`src/rtl/priority_demux.sv`:
```
// rtl/priority_demux.sv - registered one-to-many distributor, lowest enabled destination wins
//
// Optional feature: define PRIORITY_DEMUX_CNT_EN to add the xfer_cnt delivered-beat counter.
//
// Ports:
//   clk       in   rising-edge clock
//   rst       in   synchronous active-high reset
//   din       in   [WIDTH]  input data
//   din_vld   in   input beat valid
//   din_rdy   out  input beat accepted when din_vld & din_rdy
//   dest_en   in   [CNT]    destination enable mask, bit 0 highest priority
//   dout      out  [WIDTH]  shared output data, held while the entry is full
//   dout_vld  out  [CNT]    one-hot per-destination valid
//   dout_rdy  in   [CNT]    per-destination ready
//   xfer_cnt  out  [16]     saturating delivered-beat count (PRIORITY_DEMUX_CNT_EN only)

module priority_demux #(
  parameter int WIDTH = 32,
  parameter int CNT   = 5
) (
  input  logic             clk,
  input  logic             rst,
  input  logic [WIDTH-1:0] din,
  input  logic             din_vld,
  output logic             din_rdy,
  input  logic [CNT-1:0]   dest_en,
  output logic [WIDTH-1:0] dout,
  output logic [CNT-1:0]   dout_vld,
  input  logic [CNT-1:0]   dout_rdy
`ifdef PRIORITY_DEMUX_CNT_EN
  ,
  output logic [15:0]      xfer_cnt
`endif
);

  logic             full;
  logic [CNT-1:0]   sel_q;
  logic [CNT-1:0]   sel_nxt;
  logic [WIDTH-1:0] dout_q;
  logic             drain;
  logic             accept;

  // Two's-complement trick isolates the lowest set bit of the enable mask.
  assign sel_nxt = dest_en & (-dest_en);

  // Only the ready of the destination the held beat is tagged for counts.
  assign drain   = full & (|(sel_q & dout_rdy));

  // Ready passes through from the selected destination so a draining entry
  // can be refilled in the same cycle; no destination means the beat waits.
  assign din_rdy = (|dest_en) & (~full | drain);
  assign accept  = din_vld & din_rdy;

  always_ff @(posedge clk) begin
    if (rst) begin
      full   <= 1'b0;
      sel_q  <= '0;
      dout_q <= '0;
    end else if (accept) begin
      full   <= 1'b1;
      sel_q  <= sel_nxt;
      dout_q <= din;
    end else if (drain) begin
      full   <= 1'b0;
    end
  end

  assign dout     = dout_q;
  assign dout_vld = sel_q & {CNT{full}};

`ifdef PRIORITY_DEMUX_CNT_EN
  logic [15:0] cnt_q;

  always_ff @(posedge clk) begin
    if (rst) begin
      cnt_q <= '0;
    end else if (drain && (cnt_q != 16'hFFFF)) begin
      cnt_q <= cnt_q + 16'd1;
    end
  end

  assign xfer_cnt = cnt_q;
`endif

endmodule

```
`config.mk`:
```
export PLATFORM = ihp-sg13g2
export DESIGN_NAME = priority_demux
export DESIGN_NICKNAME = d
export VERILOG_FILES = /design/src/rtl/priority_demux.sv
export SDC_FILE = /design/constraint.sdc
export NUM_CORES = 1
export LEC_CHECK = 0
export ABC_AREA = 1
export BUFFER_PORTS_ARGS = -buffer_cell sg13g2_buf_2
export CAP_MARGIN = 15
export CELL_PAD_IN_SITES_DETAIL_PLACEMENT = 1
export CELL_PAD_IN_SITES_GLOBAL_PLACEMENT = 1
export CORE_MARGIN = 20
export CORE_UTILIZATION = 35
export DETAILED_ROUTE_END_ITERATION = 10
export PLACE_DENSITY = 0.86
export SYNTH_ARGS = -nofsm -noshare
export SYNTH_HDL_FRONTEND = slang
export SYNTH_SLANG_ARGS = --single-unit
```
`constraint.sdc`:
```
create_clock -name clk -period 0.8 [get_ports clk]
set_input_delay 0.08 -clock clk [delete_from_list [all_inputs] [get_ports clk]]
set_output_delay 0.08 -clock clk [all_outputs]
set_load 0.02 [all_outputs]
```
======== After elaboration in Yosys (flattened, before gate mapping) ========
Index checks and enable logic that the tools add are counted.
storage, ports and cells
  flip-flop bits (word level) ............. 38
  bits of input ports ..................... 45
  output and inout bits ................... 38
  word-level logic and storage cells ...... 17
cells by class
  add/sub/neg operators ................... 1
  multiplexer cells ....................... 2
  bitwise logic cells ..................... 8
  reduce and logical (&&, ||, !) cells .... 3
operator list
  operator            count
  5-bit bitwise AND   3
  5-bit OR reduction  2
  5-bit negation      1
  1-bit bitwise AND   3
  1-bit 2-to-1 mux    2
  2-bit nonzero test  1
  1-bit NOT           1
  1-bit bitwise OR    1

======== Longest topological paths before layout ========
Gate-level depths: netlist of run 1.
  depth in word-level cells ............... 7
  depth in mapped cells ................... 10

======== Worst setup path before layout of run 1 ========
OpenSTA, ideal clock, no wires.
  path type ............................... register to register
  start ................................... register full
  end ..................................... register sel_q[4]
  setup time .............................. 0.125 ns
  data arrival time ....................... 0.745 ns
  data required time ...................... 0.675 ns
  slack ................................... -0.070 ns
  cell stages (with the launch flop) ...... 9
  clock period less this slack ............ 0.870 ns
  cells stage by stage .................... dfrbpq_1 nand2_1 nor2_1 nand2_1 buf_2 buf_4 nand3_1 nand2_1 a21oi_1
on the way
  cells in the longest elaborated chain, start to end .. 4
ends and longest elaborated chain
  item                                                   line    RTL
  start: declaration                                     36      logic full;
  start signal: assignment                               56      full <= 1'b0;
  start signal: assignment                               60      full <= 1'b1;
  start signal: assignment                               64      full <= 1'b0;
  1-bit bitwise AND / 1-bit NOT (equally long branches)  47, 51
  1-bit bitwise OR *                                     51      assign din_rdy = (|dest_en) & (~full | drain);
  1-bit bitwise AND *                                    51
  1-bit bitwise AND *                                    52      assign accept = din_vld & din_rdy;
  end signal: assignment                                 61      sel_q <= sel_nxt;
  end: declaration                                       37      logic [CNT-1:0] sel_q;
Every way passes the cells marked *; elsewhere a longest branch is shown, timed or not.
A chain may end at the register's enable or synchronous reset.

======== Worst setup path after layout of run 1 ========
  start ................................... register sel_q[0]
  end ..................................... register dout_q[6], in the netlist dout[6]
on the way
  cells in the longest elaborated chain, start to end .. 6
ends and longest elaborated chain
  item                    line  RTL
  5-bit bitwise AND       47    assign drain = full & (|(sel_q & dout_rdy));
  5-bit OR reduction      47
  1-bit bitwise AND       47
  1-bit bitwise OR        51
  1-bit bitwise AND       51
  1-bit bitwise AND       52
  end signal: assignment  62    dout_q <= din;
  end: declaration        39    logic [WIDTH-1:0] dout_q;
Every way passes these cells.

==> impl_results.md, run 1 <==
* CTS tree: built
* HP Class: in -> reg
* CP delay by family, top: simple AND/OR/NAND/NOR gates
* Syn avg cell area at 14.2 sq um
* Pleak at 289 nW
* Critical path fanouts, max at 5
* Worst Hold Depth at 5
* Tot Pwr at 5.02 mW
* Cells along the critical path: nand2_2, nand2_2, nor2_2, nand2_2, buf_8, buf_4, buf_16, buf_16, nand4_1, nand2_1, nor2_1
* CP startpoint kind: register
* Gate power share at 24.2%
* Synth cell types at 17
* Crit end category: register
* CTS Sinks at 38
* Sequential power share at 56.9%
* Most used cell, CP: nand2_2
* R2R Setup Slk at -0.26 ns
* Cell Rows at 27
* Post-Syn Area at 3930 sq um
* Number of global-route vias before repair at 2,371
* Commonest non-fill, non-tap cells in the layout: buf_2 (90), nor2_2 (55), nand2_1 (43), inv_1 (43), tiehi (38)
* Core Region at 10,800 sq um
* Routed WL per cell at 24.5 microns
* Crit-path slowest cell: dfrbpq_2
* CP Data Required Time at 0.90 ns
* Hold wc startpoint: din[3]
* PD cells at 820 nW/um^2
* Placed cell area at 5310 sq um
* Launching point of the worst reg2reg path: sel_q[0]
* Slowest Stage Delay on Critical Path at 0.19 ns
* Vias per cell at 4.93
* Setup CP Type: reg -> reg
* Final WS setup at -0.256 ns
* Placed cell count at 424
* Wirelength, routed at 11,000 microns
* Final setup viols at 44
* CTS Buf Count at 9
* Least-Margin Pin Slew at 0.238 ns
* CTS clock-pin slew for the worst setup and hold paths at 0.04 ns
* Dpl hpwl at 8390 microns
* Clock Power Share at 18.8%
* Filler cell count at 761
* CTS Buffer Depth at 2
* I/O pin total at 83
* Largest net degree at the start of global routing at 9
* Status: complete, but fails checks
* Nets at 492
* GR Util All Layers at 6.83%
* Via Count at 2,224
* Sw Share at 22.4%
* Final Non-Filler Cells at 451
* Clk_skew at 0.0125 ns
* Fin. Hold Viols at 0
* Failing checks: setup timing
* Starting Density at 36.5%
* FMAX at 947 MHz
* Commonest non-fill, non-tap cell in the layout: buf_2
* Drt initial violations at 138
* R2R depth at 11
* Synth warn at 1
* Die area at 21,300 sq um
* Flops & latches, synth at 38
* Die width at 146 microns
* Pins Over Slew Limit at 0
* Remaining design rule violation count at 0
* CP bufs+invs at 4
* Setup TNS at -8.06 ns
* Max_cap viols at 0
* Worst reg2reg path endpoint: dout[6]
* Slew margin rel. at 90.5%
* Area of the multi-input gates at 1670 sq um
* Hold slack final at 0.129 ns
* Max-fanout violation count at 0
* CTS Root Cell: buf_4
* # Taps at 0
* DRT Pass-1 Iters at 4
* Sequential share of the synthesized area at 47.3%
* Fin crit share at 132%
* Routed Antenna Nets at 0
* Share of cells above drive strength 1 at 47.7%
* Storage cell area at 1870 sq um
* Max rail drop VDD at 29.2 mV
* Congestion Overflow GR at 0
* Min Tclk post-route at 1.06 ns
* Ant diodes at 0
* Fin area at 6130 sq um
* Critical Path AT at 1.16 ns
* Sink of the worst hold path: dout[3]
* Worst skew pair latency at 0.24 ns
* Synthesized netlist cell count at 277
* Switching Power at 1.12 mW
* Gp weighted congestion at 0.540
* Die height at 146 microns
* I/O Buffers at 82
* RSZ-0062 raised after global routing: true
* # H-tree levels at 3
* Initial antenna violation count at 0
* Area growth, synth to finish at 55.8%
* Internal power at 3.90 mW
* Global-route wire length before repair at 16,100 microns
==> worst max path at each step <==
stage	start	endpoint	slack, ns	depth (start not counted)
after floorplan	sel_q[1]	dout[0]	-0.03	10
after global placement	dest_en[0]	dout[18]	-0.11	8
after detailed placement	dest_en[0]	dout[17]	-0.17	8
after CTS	sel_q[0]	din_rdy	-0.25	8
after global routing	sel_q[4]	din_rdy	-0.33	8
final	sel_q[0]	dout[6]	-0.26	11
==> per-stage QoR <==
| stage | worst slack (ns) | utilization, % |
|---|---|---|
| 2_1_floorplan | -0.0290 | - |
| 3_3_place_gp | -0.110 | 49.3 |
| 3_5_place_dp | -0.173 | 49.3 |
| 4_1_cts | -0.250 | 53.6 |
| 5_1_grt | -0.327 | 56.9 |
| 6_report | -0.256 | 56.9 |
==> registers in the layout, indices dropped and copies added (netlist names) <==
name / cells
dout: 32
sel_q: 5
full: 1
==> routing by layer <==
layer / GRT usage, % / routed length (microns) / up-vias
Metal3: 8.99 / 3920 / 28
Metal2: 19.7 / 6910 / 1001
Metal1: - / - / 1195
Metal4: 0 / 225 / 0
Metal5: 0 / 0 / -
==> timing repair <==
| item | CTS | global route |
|---|---|---|
| setup buffers | 5 | 7 |
| hold buffers | 1 | 0 |
| endpoints found under the setup margin | 44 | 44 |
| pin swaps | 33 | 18 |
| resized for setup | 29 | 51 |
| hold endpoints to repair | 1 | 0 |
==> cell families after synthesis <==
logic type             synth area share [%]
and+or+nand+nor                        38.1
buffers and inverters                  13.9
DFF                                    47.3
AOI/OAI and AO/OA                     0.461
other                                 0.185
==> power by group through the flow <==
| stage | clock network (mW) | logic [mW] | registers, mW |
|---|---|---|---|
| finish | 0.946 | 1.22 | 2.86 |
| global route | 1.05 | 1.31 | 2.87 |
| CTS | 0.970 | 1.05 | 2.86 |
| detailed placement | 0 | 0.924 | 2.89 |
| global placement | 0 | 0.890 | 2.88 |
| floorplan | 0 | 0.459 | 2.96 |
==> synthesized netlist by cell type <==
master / number / area, sq um
a21oi_1: 2 / 18.1
buf_4: 3 / 43.5
inv_1: 46 / 250
buf_8: 1 / 23.6
nand4_1: 35 / 381
nor2_1: 39 / 283
buf_1: 9 / 65.3
nor2b_2: 1 / 12.7
nand3_1: 4 / 36.3
and2_1: 1 / 9.07
buf_2: 3 / 27.2
tiehi: 1 / 7.26
dfrbpq_1: 38 / 1860
nor2b_1: 2 / 18.1
nor2_2: 31 / 337
buf_16: 3 / 136
nand2_1: 58 / 421
==> area by class of cell <==
type,count,share of cell area [%]
clock inverters,2,0.178
clock buffers,13,2.61
repair buffers,141,30.7
tie cells,38,4.50
multi-input cells,173,27.2
flip-flops and latches,38,30.5
inverters,46,4.23
==> worst register-to-register path: stages (launching register included) <==
cell and delay (ns):
dfrbpq_2 0.19, nand2_2 0.03, nand2_2 0.05, nor2_2 0.05, nand2_2 0.09, buf_8 0.10
buf_4 0.08, buf_16 0.08, buf_16 0.07, nand4_1 0.04, nand2_1 0.08, nor2_1 0.07
Power figures use the tool's default switching activity.
==> run 2: changes to the inputs <==
Settings changed: MAX_ROUTING_LAYER set to Metal4.
==> impl_results.md, run 2 (synthesis gave the netlist of run 1 again) <==
* Crit path to: din_rdy
* Final WS setup at -0.256 ns
* Number of global-route vias before repair at 2,391
* Failing checks: setup timing
* Commonest non-fill, non-tap cells in the layout: buf_2 (90), nor2_2 (55), nand2_1 (43), inv_1 (43), tiehi (38)
* Die width at 146 microns
* Critical Path AT at 0.98 ns
* Launching point of the worst reg2reg path: sel_q[0]
* Fin crit share at 132%
* Crit-path slowest cell: dfrbpq_2
* Fin. Hold Viols at 0
* Status: complete, but fails checks
* PD cells at 819 nW/um^2
* R2R depth at 11
* Starting Density at 36.5%
* Critical path fanouts, max at 2
* CP Data Required Time at 0.72 ns
* CTS clock-pin slew for the worst setup and hold paths at 0.04 ns
* Placed cell area at 5310 sq um
* Ant diodes at 0
* CTS tree: built
* CP startpoint kind: register
* CTS Sinks at 38
* Commonest non-fill, non-tap cell in the layout: buf_2
* Max FFs per register at 32
* Initial antenna violation count at 0
* I/O Buffers at 82
* CTS Buffer Depth at 2
* FMAX at 947 MHz
* Global-route wire length before repair at 16,200 microns
* Max_cap viols at 0
* Setup CP Type: reg -> out
* Max-fanout violation count at 0
* Clk_skew at 0.0121 ns
* HP Class: in -> reg
* Final setup viols at 44
* R2R Setup Slk at -0.26 ns
* Vias per cell at 4.89
* Setup TNS at -8.14 ns
* Placed cell count at 424
* DRT Pass-1 Iters at 5
* Core Region at 10,800 sq um
* Final Non-Filler Cells at 451
* Pleak at 289 nW
* Worst skew pair latency at 0.24 ns
* Dpl hpwl at 8390 microns
* Crit end category: primary output
* Least-Margin Pin Slew at 0.233 ns
* Area growth, synth to finish at 55.8%
* Slew margin rel. at 90.7%
* Drt initial violations at 114
* Tot Pwr at 5.02 mW
* I/O pin total at 83
* Worst reg2reg path endpoint: dout[6]
* Die height at 146 microns
* Via Count at 2,207
* Min Tclk post-route at 1.06 ns
* Pins Over Slew Limit at 0
* Share of cells above drive strength 1 at 47.7%
* # Taps at 0
* Routed Antenna Nets at 0
* RSZ-0062 raised after global routing: true
* Nets at 492
* Largest net degree at the start of global routing at 9
* CP Launch Point: sel_q[0]
* Congestion Overflow GR at 0
* Die area at 21,300 sq um
* Remaining design rule violation count at 0
* # H-tree levels at 3
* Cell Rows at 27
* Most used cell, CP: nand2_2
* GR Util All Layers at 9.51%
* Wirelength, routed at 11,000 microns
* Slowest Stage Delay on Critical Path at 0.19 ns
* Cells along the critical path: nand2_2, nand2_2, nor2_2, nand2_2, buf_8, buf_16, and2_1, buf_8
* CTS Buf Count at 9
* Max rail drop VDD at 28.6 mV
* Fin area at 6130 sq um
* Gp weighted congestion at 0.672
* Routed WL per cell at 24.4 microns
* CTS Root Cell: buf_4
==> run 2: worst min-delay path by stage <==
stage | start | endpoint | slack (ns) | cells after the start
after floorplan | rst | full | 0.13 | 1
after global placement | rst | full | 0.21 | 2
after detailed placement | rst | full | 0.21 | 2
after CTS | din[16] | dout[16] | 0.12 | 5
after global routing | din[3] | dout[3] | 0.13 | 5
final | din[3] | dout[3] | 0.13 | 5
==> run 2: cell type report <==
| class | instances | area (sq um) |
|---|---|---|
| tie | 38 | 276 |
| inverter | 46 | 259 |
| sequential | 38 | 1870 |
| multi-input combinational | 173 | 1670 |
| clock inverter | 2 | 10.9 |
| timing repair buffer | 141 | 1880 |
| clock buffer | 13 | 160 |
| fill | 761 | 4650 |
==> run 2: worst max-delay path: cells and delay by family (launching register included) <==
family                 cells  cell delay (ns)
AND/OR/NAND/NOR            5             0.30
buffers and inverters      3             0.25
flip-flops                 1             0.19
==> run 2: metrics by stage <==
stage	setup WS [ns]	hold slack, ns	util, %
after global routing	-0.328	0.126	56.9
after floorplan	-0.0290	0.133	-
after detailed placement	-0.173	0.211	49.3
after global placement	-0.110	0.208	49.3
final	-0.256	0.127	56.9
after CTS	-0.250	0.121	53.6
==> run 2: routing by layer <==
layer,vias up,GRT usage [%],wire (microns)
Metal2,977,19.7,6800
Metal3,33,9.00,3880
Metal4,0,0,317
Metal5,-,-,0
Metal1,1197,-,-
==> run 2: timing repair <==
| item | 4_1_cts | 5_1_grt |
|---|---|---|
| pin swaps | 33 | 18 |
| endpoints found under the hold margin | 1 | 0 |
| resized for setup | 29 | 51 |
| hold buffers | 1 | 0 |
| setup buffers | 5 | 7 |
| setup endpoints to repair | 44 | 44 |
==> run 2: report_power, final <==
group	switching, mW	total, mW	internal (mW)
sequential	0.0764	2.86	2.78
clock	0.463	0.939	0.476
combinational	0.576	1.21	0.639
total	1.12	5.02	3.90
==> run 3: changes to the inputs <==
Settings changed: CORE_UTILIZATION 35 to 42, CTS_BUF_LIST set to sg13g2_buf_16, PLACE_DENSITY 0.86 to 0.95.
Clock period 0.8 ns to 1.28 ns, I/O delays scaled along.
==> impl_results.md, run 3 (synthesis gave the netlist of run 1 again) <==
* Ant diodes at 0
* CTS Sinks at 38
* Min Tclk post-route at 1.19 ns
* Final setup viols at 0
* Least-Margin Pin Slew at 0.220 ns
* Final Util at 60.7%
* PD cells at 698 nW/um^2
* Post-CTS Setup Bufs at 0
* CP Launch Point: sel_q[4]
* Initial antenna violation count at 0
* Dpl hpwl at 8130 microns
* Pleak at 195 nW
* Crit end category: primary output
* Cells along the critical path: nand2_1, nand2_1, nor2_1, nand2_2, buf_2, buf_2, and2_1, buf_2
* Crit-path slowest cell: dfrbpq_1
* R2R depth at 9
* CP startpoint kind: register
* Routed WL per cell at 25.0 microns
* R2R Setup Slk at 0.12 ns
* Gp weighted congestion at 0.664
* Setup CP Type: reg -> out
* Hold slack final at 0.0969 ns
* # H-tree levels at 3
* Pins Over Slew Limit at 0
* Number of global-route vias before repair at 2,290
* Cell Rows at 24
* HP Class: in -> reg
* Placed cell count at 407
* I/O Buffers at 82
* Clk_skew at 0.00177 ns
* Commonest non-fill, non-tap cell in the layout: buf_2
* Metal4 routed WL at 404 microns
* Via Count at 2,179
* DRT Pass-1 Iters at 4
* Slowest Stage Delay on Critical Path at 0.19 ns
* Worst skew pair latency at 0.16 ns
* Share of cells above drive strength 1 at 32.3%
* Starting Density at 44.9%
* Nets at 463
* CP bufs+invs at 3
* Slew margin rel. at 91.2%
* Global-route wire length before repair at 15,900 microns
* FMAX at 843 MHz
* CTS Root Cell: buf_16
* Die height at 137 microns
* CTS Buffer Depth at 2
* Sink of the worst hold path: full
* GR Util All Layers at 11.1%
* # Taps at 0
* Status: completed
* Worst reg2reg path endpoint: dout[27]
* CP Data Required Time at 1.15 ns
* Setup TNS at 0 ns
* Critical Path AT at 1.06 ns
* CP delay by family, top: simple AND/OR/NAND/NOR gates
* Fin. Hold Viols at 0
* Launching point of the worst reg2reg path: sel_q[1]
* Max_cap viols at 0
* Die width at 137 microns
* CTS clock-pin slew for the worst setup and hold paths at 0.02 ns
* Area growth, synth to finish at 35.0%
* Worst Hold Depth at 2
* Drt initial violations at 155
* Max rail drop VDD at 9.54 mV
* Congestion Overflow GR at 0
* Critical path fanouts, max at 7
* Vias per cell at 5.21
* DRT Metal2 WL at 6040 microns
* CTS Buf Count at 9
* Remaining design rule violation count at 0
* Max FFs per register at 32
* RSZ-0062 raised after global routing: false
* Filler cell count at 652
* CTS tree: built
* Die area at 18,700 sq um
* Commonest non-fill, non-tap cells in the layout: buf_2 (92), nand2_1 (57), inv_1 (48)
* Routed Antenna Nets at 0
* DR WL Metal3 at 4000 microns
* Final Non-Filler Cells at 418
* I/O pin total at 83
* Largest net degree at the start of global routing at 9
* Hold wc startpoint: rst
* Max-fanout violation count at 0
* Wirelength, routed at 10,500 microns
* Fin crit share at 92.6%
* Core Region at 8750 sq um
* Most used cell, CP: buf_2
run 3: changes by cell type in the layout (fill, tap and decap cells not counted), moves of 4 or more:
cell	delta
buf_4	-12
buf_8	-22
dfrbpq_1	+4
dfrbpq_2	-4
inv_1	+5
inv_2	-5
nand2_1	+14
nand2_2	-14
nor2_1	+24
nor2_2	-24
run 3: final cells by class:
class | instances | area (sq um) | area share [%]
flip-flops and latches | 38 | 1860 | 35.1
clock inverters | 2 | 10.9 | 0.205
inverters | 46 | 250 | 4.72
multi-input cells | 173 | 1520 | 28.6
tie cells | 38 | 276 | 5.19
clock buffers | 9 | 408 | 7.69
repair buffers | 112 | 980 | 18.5
run 3: power breakdown:
group | switching (mW) | internal [mW]
sequential | 0.0492 | 1.75
combinational | 0.295 | 0.199
clock | 0.392 | 1.02
run 3: worst max-delay path by stage:
stage,endpoint,cells past startpoint
final,din_rdy,8
after global routing,sel_q[1],9
after CTS,sel_q[1],9
after detailed placement,dout[7],9
after global placement,dout[18],9
after floorplan,sel_q[4],8
run 3: per-stage QoR:
| stage | power, mW | setup WS (ns) | cell area (sq um) |
|---|---|---|---|
| 2_1_floorplan | 2.12 | 0.410 | 4200 |
| 3_3_place_gp | 2.26 | 0.196 | 4870 |
| 3_5_place_dp | 2.28 | 0.123 | 4870 |
| 4_1_cts | 3.72 | 0.0367 | 5290 |
| 5_1_grt | 3.83 | 0.0163 | 5310 |
| 6_report | 3.70 | 0.0943 | 5310 |
run 3: repair_timing:
item / CTS / global route
hold buffers: 0 / 0
resized for setup: 1 / 7
endpoints found under the setup margin: 1 / 21
run 3: routing by layer:
| layer | GRT usage (%) | part of all wire [%] |
|---|---|---|
| Metal3 | 10.9 | 38 |
| Metal5 | - | 0 |
| Metal4 | 0.332 | 3.9 |
| Metal2 | 22.1 | 58 |
